<file path="config.mk">
export PLATFORM = ihp-sg13g2
export DESIGN_NAME = warp_fetch_sched_flat
export DESIGN_NICKNAME = d
export VERILOG_FILES = /design/src/rtl/warp_fetch_sched_pkg.sv /design/src/rtl/warp_fetch_sched_if.sv /design/src/rtl/warp_fetch_sched_rr_arb4.sv /design/src/rtl/warp_fetch_sched.sv /design/src/flat_wrapper.sv
export SDC_FILE = /design/constraint.sdc
export NUM_CORES = 1
export LEC_CHECK = 0
export BUFFER_PORTS_ARGS = -buffer_cell sg13g2_buf_1
export CAP_MARGIN = 20
export CORE_AREA = 20 20 163 180
export CTS_CLUSTER_DIAMETER = 60
export DETAILED_ROUTE_END_ITERATION = 10
export DIE_AREA = 0 0 183 200
export GPL_ROUTABILITY_DRIVEN = 0
export SLEW_MARGIN = 10
export SYNTH_ARGS = -nofsm -noshare
export SYNTH_HDL_FRONTEND = slang
export SYNTH_SLANG_ARGS = --single-unit
export TNS_END_PERCENT = 5
</file>
<file path="constraint.sdc">
create_clock -name clk -period 2.3 [get_ports clk]
set_clock_uncertainty 0.2 [all_clocks]
set_input_delay 0.115 -clock clk [delete_from_list [all_inputs] [get_ports clk]]
set_output_delay 0.115 -clock clk [all_outputs]
set_load 0.05 [all_outputs]
</file>
<file path="src/rtl/warp_fetch_sched_pkg.sv">
// Shared GPU scheduler definitions: warp count, lane geometry and the per-warp state encoding.
package warp_fetch_sched_pkg;

  localparam int unsigned NUM_WARPS  = 8;
  localparam int unsigned LANE_WARPS = NUM_WARPS / 2;

  typedef enum logic [2:0] {
    StIdle   = 3'd0,
    StReady  = 3'd1,
    StPend   = 3'd2,
    StWaitBr = 3'd3,
    StDone   = 3'd4
  } warp_state_e;

endpackage

</file>
<file path="src/rtl/warp_fetch_sched_if.sv">
// Bundle of launch, decode-feedback, resolve and fetch-grant signals around the warp scheduler.
interface warp_fetch_sched_if;
  import warp_fetch_sched_pkg::*;

  logic                 Launch_en;
  logic [NUM_WARPS-1:0] Launch_mask;
  logic                 Stall_IF;
  logic [NUM_WARPS-1:0] IB_Full;
  logic [NUM_WARPS-1:0] Valid_ID0;
  logic [NUM_WARPS-1:0] Valid_ID1;
  logic                 Ctrl_ID0;
  logic                 Ctrl_ID1;
  logic                 Exit_ID0;
  logic                 Exit_ID1;
  logic [NUM_WARPS-1:0] Resolve;
  logic [NUM_WARPS-1:0] Valid_IF0;
  logic [NUM_WARPS-1:0] Valid_IF1;
  logic [NUM_WARPS-1:0] Active;
  logic                 All_Done;
  logic [31:0]          Fetch_Count;

  modport master (
    output Launch_en, Launch_mask, Stall_IF, IB_Full, Valid_ID0, Valid_ID1,
           Ctrl_ID0, Ctrl_ID1, Exit_ID0, Exit_ID1, Resolve,
    input  Valid_IF0, Valid_IF1, Active, All_Done, Fetch_Count
  );

  modport slave (
    input  Launch_en, Launch_mask, Stall_IF, IB_Full, Valid_ID0, Valid_ID1,
           Ctrl_ID0, Ctrl_ID1, Exit_ID0, Exit_ID1, Resolve,
    output Valid_IF0, Valid_IF1, Active, All_Done, Fetch_Count
  );

endinterface

</file>
<file path="src/rtl/warp_fetch_sched_rr_arb4.sv">
// Four-requester round-robin arbiter; the search starts at ptr_q and ptr_q moves past each winner.
module rr_arb4 (
  input  logic       clk,
  input  logic       rst,
  input  logic [3:0] req,
  output logic [3:0] gnt
);

  logic [1:0] ptr_q, ptr_d;
  logic [1:0] idx;
  logic [1:0] win_idx;
  logic       found;

  always_ff @(posedge clk or posedge rst) begin
    if (rst) begin
      ptr_q <= 2'd0;
    end else begin
      ptr_q <= ptr_d;
    end
  end

  always_comb begin
    gnt     = 4'b0000;
    found   = 1'b0;
    win_idx = ptr_q;
    idx     = ptr_q;
    for (int i = 0; i < 4; i++) begin
      idx = ptr_q + 2'(i);
      if (!found && req[idx]) begin
        gnt[idx] = 1'b1;
        win_idx  = idx;
        found    = 1'b1;
      end
    end
    ptr_d = found ? win_idx + 2'd1 : ptr_q;
  end

endmodule

</file>
<file path="src/rtl/warp_fetch_sched.sv">
// Two-lane warp fetch scheduler: lane 0 arbitrates warps 0-3, lane 1 warps 4-7, one grant each.
module warp_fetch_sched
  import warp_fetch_sched_pkg::*;
#(
  parameter int unsigned NUM_WARPS = warp_fetch_sched_pkg::NUM_WARPS
) (
  input  logic                     clk,
  input  logic                     rst,
  warp_fetch_sched_if.slave        bus
);

  warp_state_e          state_q [NUM_WARPS];
  warp_state_e          state_d [NUM_WARPS];
  logic [NUM_WARPS-1:0] launched_q, launched_d;
  logic [31:0]          fetch_count_q, fetch_count_d;
  logic [NUM_WARPS-1:0] elig;
  logic [NUM_WARPS-1:0] gnt_all;
  logic [NUM_WARPS-1:0] done_mask;
  logic [LANE_WARPS-1:0] gnt0, gnt1;

  // State register
  always_ff @(posedge clk or posedge rst) begin
    if (rst) begin
      for (int w = 0; w < NUM_WARPS; w++) state_q[w] <= StIdle;
      launched_q    <= '0;
      fetch_count_q <= '0;
    end else begin
      for (int w = 0; w < NUM_WARPS; w++) state_q[w] <= state_d[w];
      launched_q    <= launched_d;
      fetch_count_q <= fetch_count_d;
    end
  end

  always_comb begin
    elig = '0;
    for (int w = 0; w < NUM_WARPS; w++) begin
      elig[w] = (state_q[w] == StReady) && !bus.IB_Full[w] && !bus.Stall_IF;
    end
  end

  rr_arb4 u_arb_lane0 (
    .clk (clk),
    .rst (rst),
    .req (elig[LANE_WARPS-1:0]),
    .gnt (gnt0)
  );

  rr_arb4 u_arb_lane1 (
    .clk (clk),
    .rst (rst),
    .req (elig[NUM_WARPS-1:LANE_WARPS]),
    .gnt (gnt1)
  );

  assign gnt_all = {gnt1, gnt0};

  // Next-state: decode lane 0 takes precedence if a warp somehow shows in both lanes
  always_comb begin
    launched_d    = launched_q;
    fetch_count_d = fetch_count_q + 32'(|gnt0) + 32'(|gnt1);
    for (int w = 0; w < NUM_WARPS; w++) begin
      state_d[w] = state_q[w];
      case (state_q[w])
        StIdle: begin
          if (bus.Launch_en && bus.Launch_mask[w]) begin
            state_d[w]    = StReady;
            launched_d[w] = 1'b1;
          end
        end
        StReady: begin
          if (gnt_all[w]) state_d[w] = StPend;
        end
        StPend: begin
          if (bus.Valid_ID0[w]) begin
            if (bus.Exit_ID0)      state_d[w] = StDone;
            else if (bus.Ctrl_ID0) state_d[w] = StWaitBr;
            else                   state_d[w] = StReady;
          end else if (bus.Valid_ID1[w]) begin
            if (bus.Exit_ID1)      state_d[w] = StDone;
            else if (bus.Ctrl_ID1) state_d[w] = StWaitBr;
            else                   state_d[w] = StReady;
          end
        end
        StWaitBr: begin
          if (bus.Resolve[w]) state_d[w] = StReady;
        end
        StDone:  state_d[w] = StDone;
        default: state_d[w] = StIdle;
      endcase
    end
  end

  // Outputs
  always_comb begin
    bus.Active = '0;
    done_mask  = '0;
    for (int w = 0; w < NUM_WARPS; w++) begin
      bus.Active[w] = (state_q[w] == StReady) || (state_q[w] == StPend) ||
                      (state_q[w] == StWaitBr);
      done_mask[w]  = (state_q[w] == StDone);
    end
    bus.All_Done    = (|launched_q) && ((launched_q & ~done_mask) == '0);
    bus.Valid_IF0   = {{LANE_WARPS{1'b0}}, gnt0};
    bus.Valid_IF1   = {gnt1, {LANE_WARPS{1'b0}}};
    bus.Fetch_Count = fetch_count_q;
  end

endmodule

</file>
<file path="src/flat_wrapper.sv">
// flat-port wrapper written by rule: the top's interface ports become plain ports
module warp_fetch_sched_flat import warp_fetch_sched_pkg::*;
#(
  parameter int unsigned NUM_WARPS = warp_fetch_sched_pkg::NUM_WARPS
)
  (clk, rst, bus_Launch_en, bus_Launch_mask, bus_Stall_IF, bus_IB_Full, bus_Valid_ID0, bus_Valid_ID1, bus_Ctrl_ID0, bus_Ctrl_ID1, bus_Exit_ID0, bus_Exit_ID1, bus_Resolve, bus_Valid_IF0, bus_Valid_IF1, bus_Active, bus_All_Done, bus_Fetch_Count);
  warp_fetch_sched_if bus_i ();
  input  logic clk;
  input  logic rst;
  input wire logic [$bits(bus_i.Launch_en)-1:0] bus_Launch_en;
  input wire logic [$bits(bus_i.Launch_mask)-1:0] bus_Launch_mask;
  input wire logic [$bits(bus_i.Stall_IF)-1:0] bus_Stall_IF;
  input wire logic [$bits(bus_i.IB_Full)-1:0] bus_IB_Full;
  input wire logic [$bits(bus_i.Valid_ID0)-1:0] bus_Valid_ID0;
  input wire logic [$bits(bus_i.Valid_ID1)-1:0] bus_Valid_ID1;
  input wire logic [$bits(bus_i.Ctrl_ID0)-1:0] bus_Ctrl_ID0;
  input wire logic [$bits(bus_i.Ctrl_ID1)-1:0] bus_Ctrl_ID1;
  input wire logic [$bits(bus_i.Exit_ID0)-1:0] bus_Exit_ID0;
  input wire logic [$bits(bus_i.Exit_ID1)-1:0] bus_Exit_ID1;
  input wire logic [$bits(bus_i.Resolve)-1:0] bus_Resolve;
  output wire logic [$bits(bus_i.Valid_IF0)-1:0] bus_Valid_IF0;
  output wire logic [$bits(bus_i.Valid_IF1)-1:0] bus_Valid_IF1;
  output wire logic [$bits(bus_i.Active)-1:0] bus_Active;
  output wire logic [$bits(bus_i.All_Done)-1:0] bus_All_Done;
  output wire logic [$bits(bus_i.Fetch_Count)-1:0] bus_Fetch_Count;
  assign bus_i.Launch_en = bus_Launch_en;
  assign bus_i.Launch_mask = bus_Launch_mask;
  assign bus_i.Stall_IF = bus_Stall_IF;
  assign bus_i.IB_Full = bus_IB_Full;
  assign bus_i.Valid_ID0 = bus_Valid_ID0;
  assign bus_i.Valid_ID1 = bus_Valid_ID1;
  assign bus_i.Ctrl_ID0 = bus_Ctrl_ID0;
  assign bus_i.Ctrl_ID1 = bus_Ctrl_ID1;
  assign bus_i.Exit_ID0 = bus_Exit_ID0;
  assign bus_i.Exit_ID1 = bus_Exit_ID1;
  assign bus_i.Resolve = bus_Resolve;
  assign bus_Valid_IF0 = bus_i.Valid_IF0;
  assign bus_Valid_IF1 = bus_i.Valid_IF1;
  assign bus_Active = bus_i.Active;
  assign bus_All_Done = bus_i.All_Done;
  assign bus_Fetch_Count = bus_i.Fetch_Count;
  warp_fetch_sched #(.NUM_WARPS(NUM_WARPS)) u_core (.clk(clk), .rst(rst), .bus(bus_i));
endmodule
</file>
<file path="ihp-sg13g2_excerpts/config.mk">
# From ihp-sg13g2/config.mk (excerpt)
# A value set with ?= is a default, which the design's own settings replace.
export DONT_USE_CELLS += \
sg13g2_lgcp_1 \
sg13g2_sighold \
sg13g2_slgcp_1 \
sg13g2_dfrbp_2
export MIN_ROUTING_LAYER    ?= Metal2
export MAX_ROUTING_LAYER    ?= Metal5
</file>
<file path="ihp-sg13g2_excerpts/tech.lef">
# From ihp-sg13g2/lef/sg13g2_tech.lef (excerpt)
LAYER Metal2
  TYPE ROUTING ;
  DIRECTION VERTICAL ;
  PITCH 0.48 ;
  WIDTH 0.20 ;
END Metal2
LAYER Metal3
  TYPE ROUTING ;
  DIRECTION HORIZONTAL ;
  PITCH 0.42 ;
  WIDTH 0.20 ;
END Metal3
LAYER Metal4
  TYPE ROUTING ;
  DIRECTION VERTICAL ;
  PITCH 0.48 ;
  WIDTH 0.20 ;
END Metal4
LAYER Metal5
  TYPE ROUTING ;
  DIRECTION HORIZONTAL ;
  PITCH 0.42 ;
  WIDTH 0.20 ;
END Metal5
# From ihp-sg13g2/lef/sg13g2_stdcell.lef (excerpt)
SITE CoreSite
  CLASS CORE ;
  SIZE 0.48 BY 3.78 ;
END CoreSite
</file>
<file path="ihp-sg13g2_excerpts/setRC.tcl">
# From ihp-sg13g2/setRC.tcl (excerpt)
# kohm/um and pF/um, for estimates until the routed wires are extracted.
set_layer_rc -layer Metal2 -resistance 2.53519E-03 -capacitance 1.69121E-04
set_layer_rc -layer Metal3 -resistance 1.54329E-03 -capacitance 1.82832E-04
set_layer_rc -layer Metal4 -resistance 6.31424E-04 -capacitance 1.66454E-04
set_layer_rc -layer Metal5 -resistance 6.84051E-04 -capacitance 8.57431E-05
set_wire_rc -signal -resistance 2.07259E-03 -capacitance 1.73072E-04
set_wire_rc -clock -resistance 2.48603E-03 -capacitance 1.44812E-04
</file>
<file path="ihp-sg13g2_excerpts/cells.lib">
/* An excerpt, not the whole library; the values are those that the flow read. It holds, for a
   selection of cell families, the type with the most instances after synthesis. Some cells of the
   worst setup path after synthesis are included. Delay tables are given for some arcs of that path.
   Everything else is left out. */
/* ihp-sg13g2/lib/sg13g2_stdcell_typ_1p20V_25C.lib */
library (sg13g2_stdcell_typ_1p20V_25C) {
  delay_model : table_lookup;
  capacitive_load_unit (1,pf);
  leakage_power_unit : "1pW";
  time_unit : "1ns";
  voltage_unit : "1V";
  nom_temperature : 25;
  nom_voltage : 1.2;
  operating_conditions (sg13g2_stdcell_typ_1p20V_25C) {
    process : 1;
    temperature : 25;
    voltage : 1.2;
  }
  lu_table_template (TIMING_DELAY_7x7ds1) {
    variable_1 : input_net_transition;
    variable_2 : total_output_net_capacitance;
  }
  cell (sg13g2_a21oi_1) {
    area : 9.072;
    cell_leakage_power : 114.477;
    pin (Y) {
      direction : "output";
      function : "!((A1*A2)+B1)";
      max_capacitance : 0.3;
    }
    pin (A1) {
      direction : "input";
      capacitance : 0.00301392;
    }
    pin (A2) {
      direction : "input";
      capacitance : 0.00304949;
    }
    pin (B1) {
      direction : "input";
      capacitance : 0.00287829;
    }
  }
  cell (sg13g2_buf_2) {
    area : 9.072;
    pin (X) {
      direction : "output";
      function : "A";
      max_capacitance : 0.6;
      timing () {
        related_pin : "A";
        timing_sense : positive_unate;
        timing_type : combinational;
        cell_rise (TIMING_DELAY_7x7ds1) {
          index_1 ("0.0186, 0.0966, 0.174, 0.3294, 0.6408, 1.263, 2.5074");
          index_2 ("0.001, 0.0468, 0.078, 0.1296, 0.216, 0.36, 0.6");
          values ( \
            "0.0560683, 0.126202, 0.169967, 0.241918, 0.362315, 0.562233, 0.895548", \
            "0.0935084, 0.164723, 0.20844, 0.280341, 0.400506, 0.601202, 0.934418", \
            "0.117733, 0.190429, 0.234213, 0.306203, 0.42641, 0.626761, 0.960431", \
            "0.152792, 0.229717, 0.272788, 0.344359, 0.46425, 0.664215, 0.997503", \
            "0.200937, 0.287749, 0.330368, 0.401223, 0.520785, 0.719891, 1.05289", \
            "0.26609, 0.368462, 0.411913, 0.48229, 0.601108, 0.800279, 1.13212", \
            "0.354724, 0.48041, 0.528316, 0.600564, 0.719995, 0.917843, 1.24889" \
          );
        }
      }
    }
    pin (A) {
      direction : "input";
      capacitance : 0.00261926;
    }
  }
  cell (sg13g2_dfrbpq_1) {
    area : 48.9888;
    cell_leakage_power : 510.516;
    pin (Q) {
      direction : "output";
      function : "IQ";
      max_capacitance : 0.3;
    }
    pin (CLK) {
      direction : "input";
      capacitance : 0.00276968;
    }
    pin (D) {
      direction : "input";
      capacitance : 0.00141962;
    }
    pin (RESET_B) {
      direction : "input";
      capacitance : 0.00508666;
    }
    ff (IQ,IQN) {
      clear : "RESET_B'";
      clocked_on : "CLK";
      next_state : "D";
    }
  }
  cell (sg13g2_nand2_1) {
    area : 7.2576;
    cell_leakage_power : 81.2456;
    pin (Y) {
      direction : "output";
      function : "!(A*B)";
      max_capacitance : 0.3;
    }
    pin (A) {
      direction : "input";
      capacitance : 0.00288593;
    }
    pin (B) {
      direction : "input";
      capacitance : 0.00297812;
    }
  }
  cell (sg13g2_nor3_1) {
    area : 9.072;
    pin (Y) {
      direction : "output";
      function : "!(A+B+C)";
      max_capacitance : 0.3;
      timing () {
        related_pin : "B";
        timing_sense : negative_unate;
        timing_type : combinational;
        cell_rise (TIMING_DELAY_7x7ds1) {
          index_1 ("0.0186, 0.0966, 0.174, 0.3294, 0.6408, 1.263, 2.5074");
          index_2 ("0.001, 0.0234, 0.039, 0.0648, 0.108, 0.18, 0.3");
          values ( \
            "0.0713288, 0.270165, 0.406929, 0.632144, 1.00944, 1.63824, 2.68612", \
            "0.0964829, 0.298894, 0.436026, 0.66196, 1.03993, 1.66866, 2.71678", \
            "0.112423, 0.325133, 0.462346, 0.688677, 1.06671, 1.69619, 2.74478", \
            "0.133441, 0.375226, 0.51581, 0.743072, 1.12124, 1.75103, 2.80035", \
            "0.161297, 0.45986, 0.614888, 0.851935, 1.23404, 1.86441, 2.91316", \
            "0.203621, 0.587076, 0.772111, 1.03961, 1.44614, 2.08793, 3.13766", \
            "0.268895, 0.768212, 1.00489, 1.33168, 1.80298, 2.50073, 3.58586" \
          );
        }
      }
    }
    pin (A) {
      direction : "input";
      capacitance : 0.00301098;
    }
    pin (B) {
      direction : "input";
      capacitance : 0.00302226;
    }
    pin (C) {
      direction : "input";
      capacitance : 0.00289876;
    }
  }
  cell (sg13g2_o21ai_1) {
    area : 9.072;
    cell_leakage_power : 126.64;
    pin (Y) {
      direction : "output";
      function : "!((A1+A2)*B1)";
      max_capacitance : 0.3;
    }
    pin (A1) {
      direction : "input";
      capacitance : 0.00337155;
    }
    pin (A2) {
      direction : "input";
      capacitance : 0.0033406;
    }
    pin (B1) {
      direction : "input";
      capacitance : 0.00320963;
    }
  }
}
</file>
## Cells and area after synthesis, for the excerpt's cell types

Instances and area:

| cell type | number | total area (um2) |
|---|---|---|
| dfrbpq_1 | 68 | 3331.2 |
| o21ai_1 | 54 | 489.9 |
| a21oi_1 | 44 | 399.2 |
| nand2_1 | 44 | 319.3 |
| buf_2 | 17 | 154.2 |
| nor3_1 | 9 | 81.6 |
| types not in the excerpt (26) | 285 | 2935.1 |
| total | 521 | 7710.6 |

## Worst setup path after synthesis, arc by arc

OpenSTA, ideal clock, no wires.

| start of the path | value |
|---|---|
| path kind | register to register |
| clock arrival at the launching flip-flop | 0.0000 ns |

Arc by arc:

| cell type | pins | edges | slew at the input (ns) | fanout | load capacitance (pF) | cell delay (ns) |
|---|---|---|---|---|---|---|
| dfrbpq_1 | CLK -> Q | rise -> rise | 0.0000 | 1 | 0.0027 | 0.1522 |
| buf_2 | A -> X | rise -> rise | 0.0235 | 8 | 0.0231 | 0.0923 |
| nand2b_1 | A_N -> Y | rise -> rise | 0.0581 | 2 | 0.0082 | 0.0901 |
| or4_1 | D -> X | rise -> rise | 0.0554 | 1 | 0.0023 | 0.0788 |
| buf_1 | A -> X | rise -> rise | 0.0252 | 5 | 0.0164 | 0.0976 |
| nand2_1 | A -> Y | rise -> fall | 0.0760 | 2 | 0.0060 | 0.0709 |
| a221oi_1 | A2 -> Y | fall -> rise | 0.0558 | 4 | 0.0582 | 0.6398 |
| nor2_1 | A -> Y | rise -> fall | 0.7780 | 1 | 0.0030 | 0.1391 |
| nor3_1 | B -> Y | fall -> rise | 0.1172 | 1 | 0.0014 | 0.1045 |

| at the end point | value |
|---|---|
| arrival | 1.4654 ns |
| required time | 1.9685 ns |
| path slack | 0.5031 ns |

==> summary.md <==
| Metric | Value |
|---|---|
| Global route total overflow | `0` |
| Setup CP Type | `flip-flop to flip-flop` |
| Max Clk Rate | `a little over 500 MHz` |
| Tmin final | `slightly below 2000 ps` |
| Port bufs | `between 90 and 100` |
| Antenna cell count | `0` |
| # Max-Cap Violations | `0` |
| Cell chain of the critical path | `nor4_2 -> a22oi_1 -> nand3_1 -> o21ai_1 -> a21oi_1 -> xor2_1` |
| Commonest non-fill, non-tap cell in the layout | `buf_1` |
| Crit path DAT | `about 1900 ps` |
| Startpoint types | `flip-flop` |
| Post-DP Area | `8190 um^2` |
| CP peak stage delay | `roughly 400 ps` |
| CTS tree | `done` |
| Relative slew slack | `between 80% and 90%` |
| Num CTS Buffers | `17` |
| CTS Sinks | `just under 70` |
| Count of different cell masters after synthesis | `32` |
| Vias in the first global route | `4,140` |
| Nets | `approximately 700` |
| Vias per std cell | `slightly above 6` |
| Post-CTS Resized | `0` |
| Setup total negative slack | `0 ps` |
| Core ar. | `between 20,000 and 25,000 um^2` |
| Hold Path Class | `input port to flip-flop` |
| Inst Count DP | `roughly 600` |
| Final std cells w/o fill | `between 600 and 700` |
| Post-route ant nets | `0` |
| Clock-pin slew on the worst setup and hold paths | `30 ps` |
| Gr usage total | `under 10%` |
| Area delta synth->final | `25.2%` |
| Postcts setup bufs | `0` |
| # rows | `41` |
| #FFs+latches synth | `68` |
| Syn Std Cell Area | `around 7700 um^2` |
| First-pass GRT wire length | `~28,000 um` |
| Reg2reg path depth | `6` |
| Initial Utilization | `34.9%` |
| Critical Path End | `u_core.bus.Fetch_Count[17]` |
| Tapcell count | `0` |
| Fin crit share | `a little over four fifths` |
| Required @ worst endpoint | `2260 ps` |
| Fillers | `around 1,400` |
| Average size of a mapped cell | `~15 um^2` |
| Die Area | `~37,000 um^2` |
| Final setup vio count | `0` |
| Worst-path fanout max | `8` |
| Max VDD drop | `between 3 and 4 mV` |
| H-tree depth | `4` |
| P per Cell Area | `529 nW/um^2` |
| Synth warn | `1` |
| Slew of the pin with the lowest slew margin | `about 400 ps` |
| Hold buffers post-CTS | `40` |
| DRC viols | `0` |
| Fraction of layout cells with a size suffix above 1 | `3.61%` |
| Drt wl/cell | `roughly 27 um` |
| Largest net degree at the start of global routing | `17` |
| CP endpoint kind | `flip-flop` |
| Max-fanout violation count | `1` |
| Initial DRC count | `240` |
| Reg2reg setup slack | `between 300 and 400 ps` |
| Slew Limit Fails | `0` |
| Seq/Total Area, Yosys | `43.2%` |
| Commonest cells after routing, fill and taps aside | `119 x buf_1, 68 x dfrbpq_1, 54 x o21ai_1, 44 x nand2_1, 44 x a21oi_1` |
| Mapped Cells | `around 520` |
| Status | `finished, violations left` |
| Via count | `around 4,100` |
| Antenna violations before repair | `0` |
| R2r startpoint | `u_core.state_q[5]` |
| Routed wire length | `between 15,000 and 20,000 um` |
| Design area | `slightly below 10,000 um^2` |
| Final hold violation count | `0` |
| Worst reg2reg path endpoint | `u_core.bus.Fetch_Count[17]` |
| Failing checks | `fanout limit` |
| HPWL after detailed placement | `around 14,000 um` |
| Worst-Skew Late Latency | `roughly 290 ps` |
| Synth Flop Type | `dfrbpq_1` |
| Root Buffer | `buf_8` |
| P_leak | `slightly above 800 nW` |
| CP startpoint | `u_core.state_q[5]` |
| Initial DRT Pass Iterations | `4` |
| Slowest library cell on the worst path | `o21ai_1` |
| RSZ-0062 raised after global routing | `false` |
| Die W | `~180 um` |
| # IOs | `105` |
| Max Root-Sink Buffers | `2` |
| Die Ht | `approximately 200 um` |
worst max-delay path, delay by kind of cell (launching register included):
family | cells | cell delay (ps)
compound gates | 3 | 790
simple gates | 2 | 440
flops | 1 | 270
xor+xnor | 1 | 120
power breakdown:
part	switching [W]	internal, W
Sequential	0.000256	0.00194
Combinational	0.000898	0.000519
Clock	0.000445	0.00105
Total	0.00160	0.00351
how the worst min path moves through the flow:
stage | start | endpoint | slack, ps | cells after the start
CTS | bus_IB_Full[6] | u_core.u_arb_lane1.ptr_q[1] | 2 | 5
global route | bus_Valid_ID0[1] | u_core.state_q[20] | 20 | 4
floorplan | bus_Launch_mask[2] | u_core.launched_q[2] | 30 | 2
detailed placement | u_core.bus.Fetch_Count[31] | u_core.bus.Fetch_Count[31] | 70 | 1
global placement | u_core.bus.Fetch_Count[31] | u_core.bus.Fetch_Count[31] | 70 | 1
finish | bus_IB_Full[6] | u_core.u_arb_lane1.ptr_q[1] | 10 | 5
metrics by stage:
step                      power [W]  hold slack, ps  setup slack, ps  utilization, %
final                       0.00511            12.4              355            43.7
after global placement      0.00349            69.1              338            37.1
after floorplan             0.00323            27.7              503               -
after CTS                   0.00514            1.56              346            43.7
after global routing        0.00535            24.8              165            43.7
after detailed placement    0.00352            68.6              286            37.1
flip-flops by register name (all words and copies together) (netlist names):
signal / flops
u_core.u_arb_lane0.ptr_q: 2
u_core.bus.Fetch_Count: 32
u_core.u_arb_lane1.ptr_q: 2
u_core.launched_q: 8
u_core.state_q: 24
cell usage after synthesis, types with 13 or more instances:
library cell	instances	area [um^2]
nand2_1	44	319
xor2_1	19	276
dfrbpq_1	68	3330
nor2b_1	20	181
inv_1	22	120
nor2_1	39	283
buf_1	32	232
nand3_1	18	163
a21oi_1	44	399
o21ai_1	54	490
xnor2_1	13	189
nand2b_1	21	191
buf_2	17	154
a22oi_1	17	184
cell families after synthesis:
logic type,share of synthesized area [%]
DFF,43.2
muxes,1.88
AOI/OAI and AO/OA,16.3
other,0.0941
and+or+nand+nor,25.3
buffers and inverters,7.25
xor gates and xnor gates,6.02
area by class of cell:
cell class	count	area, um^2	area share (%)
Clock buffer	17	749	7.76
Inverter	22	120	1.24
Tie cell	8	58.1	0.601
Sequential cell	68	3330	34.5
Timing Repair Buffer	159	1520	15.7
Clock inverter	12	65.3	0.677
Multi-Input combinational cell	378	3810	39.5
layer usage:
metal   wire length [um]  track usage, %
Metal5                 3               0
Metal4               496          0.0498
Metal3              8110            10.6
Metal2              9440            17.2
Power figures use the tool's default switching activity.
